`config.mk`:
```
export PLATFORM = ihp-sg13g2
export DESIGN_NAME = boreal_ledger
export DESIGN_NICKNAME = d
export VERILOG_FILES = /design/src/rtl/boreal_ledger_pkg.sv /design/src/rtl/boreal_ledger_mem.sv /design/src/rtl/boreal_ledger.sv
export SDC_FILE = /design/constraint.sdc
export NUM_CORES = 2
export LEC_CHECK = 0
export ABC_AREA = 1
export BUFFER_PORTS_ARGS = -buffer_cell sg13g2_buf_2
export CELL_PAD_IN_SITES_DETAIL_PLACEMENT = 0
export CELL_PAD_IN_SITES_GLOBAL_PLACEMENT = 1
export CORE_MARGIN = 24
export CORE_UTILIZATION = 50
export DETAILED_ROUTE_END_ITERATION = 12
export MAX_ROUTING_LAYER = Metal4
export PLACE_DENSITY = 0.93
export SLEW_MARGIN = 20
export SYNTH_ARGS = -nofsm -noshare
export SYNTH_HDL_FRONTEND = slang
export SYNTH_HIERARCHICAL = 1
export SYNTH_SLANG_ARGS = --single-unit
```
`constraint.sdc`:
```
create_clock -name clk -period 2.36 [get_ports clk]
set_input_delay 0.354 -clock clk [delete_from_list [all_inputs] [get_ports clk]]
set_output_delay 0.354 -clock clk [all_outputs]
set_load 0.03 [all_outputs]
```
`src/rtl/boreal_ledger_pkg.sv`:
```
// Shared definitions for the boreal ledger: register word offsets, CTRL bit
// positions, FSM state type and the digest mixing function.
package boreal_ledger_pkg;

  // Word offsets as seen on ledger_addr[7:2]
  localparam logic [5:0] OFF_CTRL    = 6'h00;
  localparam logic [5:0] OFF_APPEND  = 6'h01;
  localparam logic [5:0] OFF_COUNT   = 6'h02;
  localparam logic [5:0] OFF_DROPS   = 6'h03;
  localparam logic [5:0] OFF_RD_IDX  = 6'h04;
  localparam logic [5:0] OFF_RD_DATA = 6'h05;
  localparam logic [5:0] OFF_DIGEST  = 6'h06;

  localparam int CTRL_SEAL_BIT   = 0;
  localparam int CTRL_CLEAR_BIT  = 1;
  localparam int CTRL_SEALED_POS = 10;
  localparam int CTRL_FULL_POS   = 11;

  typedef enum logic [1:0] {
    ST_IDLE,
    ST_READ,
    ST_RESP,
    ST_HOLD
  } ledger_state_t;

  function automatic logic [31:0] digest_mix(input logic [31:0] digest, input logic [31:0] word);
    return {digest[26:0], digest[31:27]} ^ word;
  endfunction

endpackage

```
`src/rtl/boreal_ledger_mem.sv`:
```
// Entry storage for the boreal ledger: single-port synchronous RAM with a
// write enable and a registered (1-cycle) read.
module boreal_ledger_mem
  import boreal_ledger_pkg::*;
#(
  parameter int DEPTH = 64,
  localparam int AW = $clog2(DEPTH)
) (
  input  logic          clk,
  input  logic          we,
  input  logic [AW-1:0] addr,
  input  logic [31:0]   wdata,
  output logic [31:0]   rdata
);

  logic [31:0] ram [DEPTH];

  always_ff @(posedge clk) begin
    if (we) begin
      ram[addr] <= wdata;
    end
    rdata <= ram[addr];
  end

endmodule

```
`src/rtl/boreal_ledger.sv`:
```
// Append-only 32-bit ledger behind a simple select/ack slave port.
// Optional running digest enabled with `define BOREAL_LEDGER_DIGEST_EN.
module boreal_ledger
  import boreal_ledger_pkg::*;
#(
  parameter int DEPTH  = 64,
  parameter int DROP_W = 16
) (
  input  logic        clk,
  input  logic        rst_n,
  input  logic        ledger_sel,
  input  logic        ledger_wr,
  input  logic [31:0] ledger_addr,
  input  logic [31:0] ledger_wdata,
  output logic [31:0] ledger_rdata,
  output logic        ledger_ack,
  output logic        ledger_full,
  output logic        ledger_sealed
);

  localparam int IDX_W = $clog2(DEPTH);
  localparam int CNT_W = IDX_W + 1;
  localparam logic [CNT_W-1:0]  CNT_MAX  = CNT_W'(DEPTH);
  localparam logic [DROP_W-1:0] DROP_MAX = '1;

  ledger_state_t     state_reg;
  logic [CNT_W-1:0]  count_reg;
  logic [DROP_W-1:0] drops_reg;
  logic [IDX_W-1:0]  rd_idx_reg;
  logic              sealed_reg;
  logic              ack_reg;
  logic [31:0]       rdata_reg;

  logic [5:0]        offset;
  logic              full;
  logic              start;
  logic              wr_start;
  logic              append_ok;
  logic              append_drop;
  logic              ctrl_clear;
  logic              ctrl_seal;
  logic              idx_write;
  logic              mem_we;
  logic [IDX_W-1:0]  mem_addr;
  logic [31:0]       mem_rdata;
  logic [31:0]       digest_val;
  logic [31:0]       ctrl_word;
  logic [31:0]       reg_rdata;
  logic              unused_addr_bits;

  assign offset           = ledger_addr[7:2];
  assign unused_addr_bits = ^{ledger_addr[31:8], ledger_addr[1:0]};
  assign full             = (count_reg == CNT_MAX);

  // Side effects only ever fire on the IDLE sample cycle.
  assign start       = (state_reg == ST_IDLE) && ledger_sel;
  assign wr_start    = start && ledger_wr;
  assign append_ok   = wr_start && (offset == OFF_APPEND) && !full && !sealed_reg;
  assign append_drop = wr_start && (offset == OFF_APPEND) && (full || sealed_reg);
  assign ctrl_clear  = wr_start && (offset == OFF_CTRL) && ledger_wdata[CTRL_CLEAR_BIT] && !sealed_reg;
  assign ctrl_seal   = wr_start && (offset == OFF_CTRL) && ledger_wdata[CTRL_SEAL_BIT];
  assign idx_write   = wr_start && (offset == OFF_RD_IDX);

  // Gating with rst_n keeps an aborted access from landing in the RAM.
  assign mem_we   = append_ok && rst_n;
  assign mem_addr = ledger_wr ? count_reg[IDX_W-1:0] : rd_idx_reg;

  boreal_ledger_mem #(
    .DEPTH (DEPTH)
  ) u_mem (
    .clk   (clk),
    .we    (mem_we),
    .addr  (mem_addr),
    .wdata (ledger_wdata),
    .rdata (mem_rdata)
  );

`ifdef BOREAL_LEDGER_DIGEST_EN
  logic [31:0] digest_reg;

  always_ff @(posedge clk) begin
    if (!rst_n || ctrl_clear) begin
      digest_reg <= '0;
    end else if (append_ok) begin
      digest_reg <= digest_mix(digest_reg, ledger_wdata);
    end
  end

  assign digest_val = digest_reg;
`else
  assign digest_val = '0;
`endif

  always_comb begin
    ctrl_word                  = '0;
    ctrl_word[9:0]             = 10'(count_reg);
    ctrl_word[CTRL_SEALED_POS] = sealed_reg;
    ctrl_word[CTRL_FULL_POS]   = full;
  end

  always_comb begin
    reg_rdata = '0;
    case (offset)
      OFF_CTRL:   reg_rdata = ctrl_word;
      OFF_COUNT:  reg_rdata = 32'(count_reg);
      OFF_DROPS:  reg_rdata = 32'(drops_reg);
      OFF_RD_IDX: reg_rdata = 32'(rd_idx_reg);
      OFF_DIGEST: reg_rdata = digest_val;
      default:    reg_rdata = '0;
    endcase
  end

  always_ff @(posedge clk) begin
    if (!rst_n) begin
      state_reg  <= ST_IDLE;
      ack_reg    <= 1'b0;
      rdata_reg  <= '0;
      count_reg  <= '0;
      drops_reg  <= '0;
      rd_idx_reg <= '0;
      sealed_reg <= 1'b0;
    end else begin
      ack_reg   <= 1'b0;
      rdata_reg <= '0;

      case (state_reg)
        ST_IDLE: begin
          if (ledger_sel) begin
            if (!ledger_wr && (offset == OFF_RD_DATA)) begin
              state_reg <= ST_READ;
            end else begin
              state_reg <= ST_RESP;
              ack_reg   <= 1'b1;
              rdata_reg <= ledger_wr ? 32'd0 : reg_rdata;
            end
          end
        end
        ST_READ: begin
          state_reg <= ST_RESP;
          ack_reg   <= 1'b1;
          rdata_reg <= ({1'b0, rd_idx_reg} < count_reg) ? mem_rdata : 32'd0;
        end
        ST_RESP: begin
          state_reg <= ledger_sel ? ST_HOLD : ST_IDLE;
        end
        ST_HOLD: begin
          if (!ledger_sel) begin
            state_reg <= ST_IDLE;
          end
        end
        default: state_reg <= ST_IDLE;
      endcase

      // Clear is evaluated against the pre-write seal, so 0x3 clears then seals.
      if (ctrl_clear) begin
        count_reg <= '0;
        drops_reg <= '0;
      end else if (append_ok) begin
        count_reg <= count_reg + CNT_W'(1);
      end else if (append_drop && (drops_reg != DROP_MAX)) begin
        drops_reg <= drops_reg + DROP_W'(1);
      end

      if (ctrl_seal) begin
        sealed_reg <= 1'b1;
      end

      if (idx_write) begin
        rd_idx_reg <= ledger_wdata[IDX_W-1:0];
      end
    end
  end

  assign ledger_rdata  = rdata_reg;
  assign ledger_ack    = ack_reg;
  assign ledger_full   = full;
  assign ledger_sealed = sealed_reg;

endmodule

```
==> reports/qor.txt <==
run status -> finished, violations left
violated checks -> max-fanout violations
CTS buffer count -> 350
Root Driver -> buf_16
initial antenna violation count -> 5
CP endpoint kind -> register
die area -> 449700 um2
top-count cell post-synth -> nand2_1
final setup TNS -> 0 ns
Initial DRC Count -> 5692
1st-pass router iterations -> 5
critical path type -> in -> reg
crit share post-route -> 95.90%
max cap viols -> 0
IO Pins -> 103
starting density of the core -> 50.22%
largest cells by area after synthesis -> dfrbpq_1 (54%), nand2_1 (16%), o21ai_1 (7.4%)
crit-path leading delay family -> buffers and inverters
startpoint types -> primary input
RSZ-0062 raised after global routing -> no
drc violations -> 0
Unique masters post-synth -> 29
prevailing post-synth register cell -> dfrbpq_1
Die Wd -> 670.6 um
Vias -> 90200
reg2reg setup slack -> 0.14 ns
wire length on Metal2 -> 227.3 mm
clock tree buffer depth -> 4
largest area contributor in the netlist -> dfrbpq_1
largest family of logic cells by synthesized area -> simple AND/OR/NAND/NOR gates
Synth top area share -> 54.22%
routability cong. -> 0.5906
cells after synthesis -> 12110
Buf/Inv on CP -> 10
nets@finish -> 15680
Critical Path RT -> 2.69 ns
GRT overflow -> 0
measured slew at the worst slew-check pin -> 0.5852 ns
final wirelength -> 464.3 mm
Hold Path Class -> in -> reg
vias in the first global route -> 88600
CP Cell Sequence -> dlygate4sd3_1 -> buf_2 -> inv_1 -> nor3_2 -> nand2_1 -> inv_1 -> nand3_1 -> nor2b_2 -> inv_1 -> nor2_2 -> buf_8 -> inv_1 -> nor3_1 -> buf_4 -> nand2_2 -> buf_4 -> buf_4 -> nand2_1 -> o21ai_1
Metal4 WL -> 27.34 mm
f_max -> 0.4418 GHz
clk slew on worst S/H paths -> 0.02 ns
register area -> 105100 um2
Leak -> 10990 nW
CTS tree -> built
Max IR drop VDD -> 17460 uV
largest net degree at the start of global routing -> 17
CP arrival -> 2.59 ns
first-pass GRT wire length -> 676.4 mm
normalized max-slew margin -> 76.66%
Overall Global Routing Usage -> 17.68%
dpl ws -> -0.1998 ns
FILL cells -> 19910
Final Hold Viols -> 0
critical path fanouts, max -> 8
Clk Latency, worst-skew pair -> 0.47 ns
Std-Cell Rows -> 164
final setup violating endpoints -> 0
most instantiated cells after synthesis -> nand2_1 (4398), dfrbpq_1 (2145), o21ai_1 (1573), nor2_1 (1050), nand3_1 (877)
fin util -> 60.64%
IO buf count -> 76
mux share of post-synthesis cell area -> 0%
fin worst setup slack -> 0.09669 ns
chip height -> 670.6 um
Max Clock Skew -> 0.02298 ns
sequential area share after synthesis -> 54.22%
syn avg cell area -> 16.00 um2
Slew Limit Fails -> 0
most frequent CP cell -> inv_1
Ys Warns -> 4
Tap Count -> 0
CP max stage cell -> dlygate4sd3_1
dpl hpwl -> 355.8 mm
Final ANT Viol Nets -> 0
final std cells w/o fill -> 15650
pins over their fanout limit -> 1
Syn-to-layout area delta -> 20.76%
clk sink count -> 2145
vias per inst -> 5.762
wire length per cell -> 29.66 um
CP max stage delay -> 0.36 ns
core area -> 385900 um2
Seq cells post-synth -> 2145
share of layout cells above drive strength 1 -> 11.39%
Tmin final -> 2.263 ns
Pwr Total -> 86.53 mW
Inst Count DP -> 15250
simple-gate area share of the yosys netlist -> 26.23%
netlist area before placement -> 193800 um2
post-synthesis compound-gate area fraction -> 9.977%
H-tree Lvls -> 6
PwrDens -> 369.7 nW/um2
Metal3 wire len -> 209.7 mm
multi-input logic area -> 70230 um2
max reg flops -> 2048
post-synthesis xor/xnor area fraction -> 0.01498%
==> cells by family after synthesis <==
| kind of cell | Yosys count |
|---|---|
| buf+inv | 1199 |
| xor+xnor | 2 |
| simple gates | 6632 |
| compound gates | 2130 |
| other cells | 2 |
| flops | 2145 |
==> layout make-up <==
type / instances / area share (%)
tie cells: 2145 / 6.651
repair buffers: 2079 / 10.57
diodes: 1 / 0.002326
clock inverters: 1 / 0.002326
flip-flops and latches: 2145 / 44.90
inverters: 128 / 0.3124
clock buffers: 390 / 7.558
multi-input cells: 8764 / 30.01
==> per-stage QoR <==
| stage | hold WS, ns | cell area (um2) |
|---|---|---|
| 6_report | 0.2335 | 234000 |
| 5_1_grt | 0.05866 | 234000 |
| 4_1_cts | 0.05914 | 233900 |
| 3_5_place_dp | 0.2639 | 216100 |
| 3_3_place_gp | 0.2578 | 216100 |
| 2_1_floorplan | 0.2447 | 209400 |
==> layer usage <==
metal   GRT usage [%]  part of all wire, %  vias to the layer above
Metal2          30.20                   49                    41720
Metal4         0.7097                  5.9                        0
Metal3          21.29                   45                     2812
Metal1              -                    -                    45670
Metal5              -                    0                        -
==> worst reg2reg max path, stage by stage (launching register included) <==
cell and delay [ns]:
dfrbpq_1 0.20, inv_1 0.07, o21ai_1 0.41, inv_2 0.16, nor3_2 0.38, buf_8 0.21, nand2_2 0.24, buf_4 0.19
buf_4 0.12, o21ai_1 0.09
==> timing repair <==
action	4_1_cts	5_1_grt
hold endpoints to repair	9	0
setup buffers	0	5
gates resized for setup	1	13
pin swaps	0	1
cloned	0	0
hold buffers	10	0
endpoints found under the setup margin	187	1183
==> where the power goes <==
part	switching, mW	internal, mW
logic	1.07	0.217
clock network	11.8	24.0
registers	0.0343	49.4
total	12.9	73.6
==> layout by cell type, fill, tap and decap left out, types with 6 or more instances in the layout <==
cell,count
nand2_1,4398
tiehi,2145
dfrbpq_1,2140
o21ai_1,1573
nor2_1,1047
buf_1,943
nand3_1,877
a21oi_1,549
buf_2,437
buf_16,413
buf_8,336
buf_4,330
nand2_2,133
inv_1,120
nor2_2,99
nor3_1,37
nor3_2,18
dlygate4sd3_1,10
nor2b_1,9
a22oi_1,8
inv_2,6
==> worst paths after layout <==
path / from / endpoint / cells after the start
setup / recovery: ledger_sel / u_mem/ram[39][26] / 19
hold / removal: ledger_wdata[15] / u_mem/ram[33][15] / 3
setup reg to reg: rd_idx_reg[3] / u_mem/ram[29][9] / 9
hold reg to reg: u_mem/rdata[23] / ledger_rdata[23] / 2
Power figures use the tool's default switching activity.
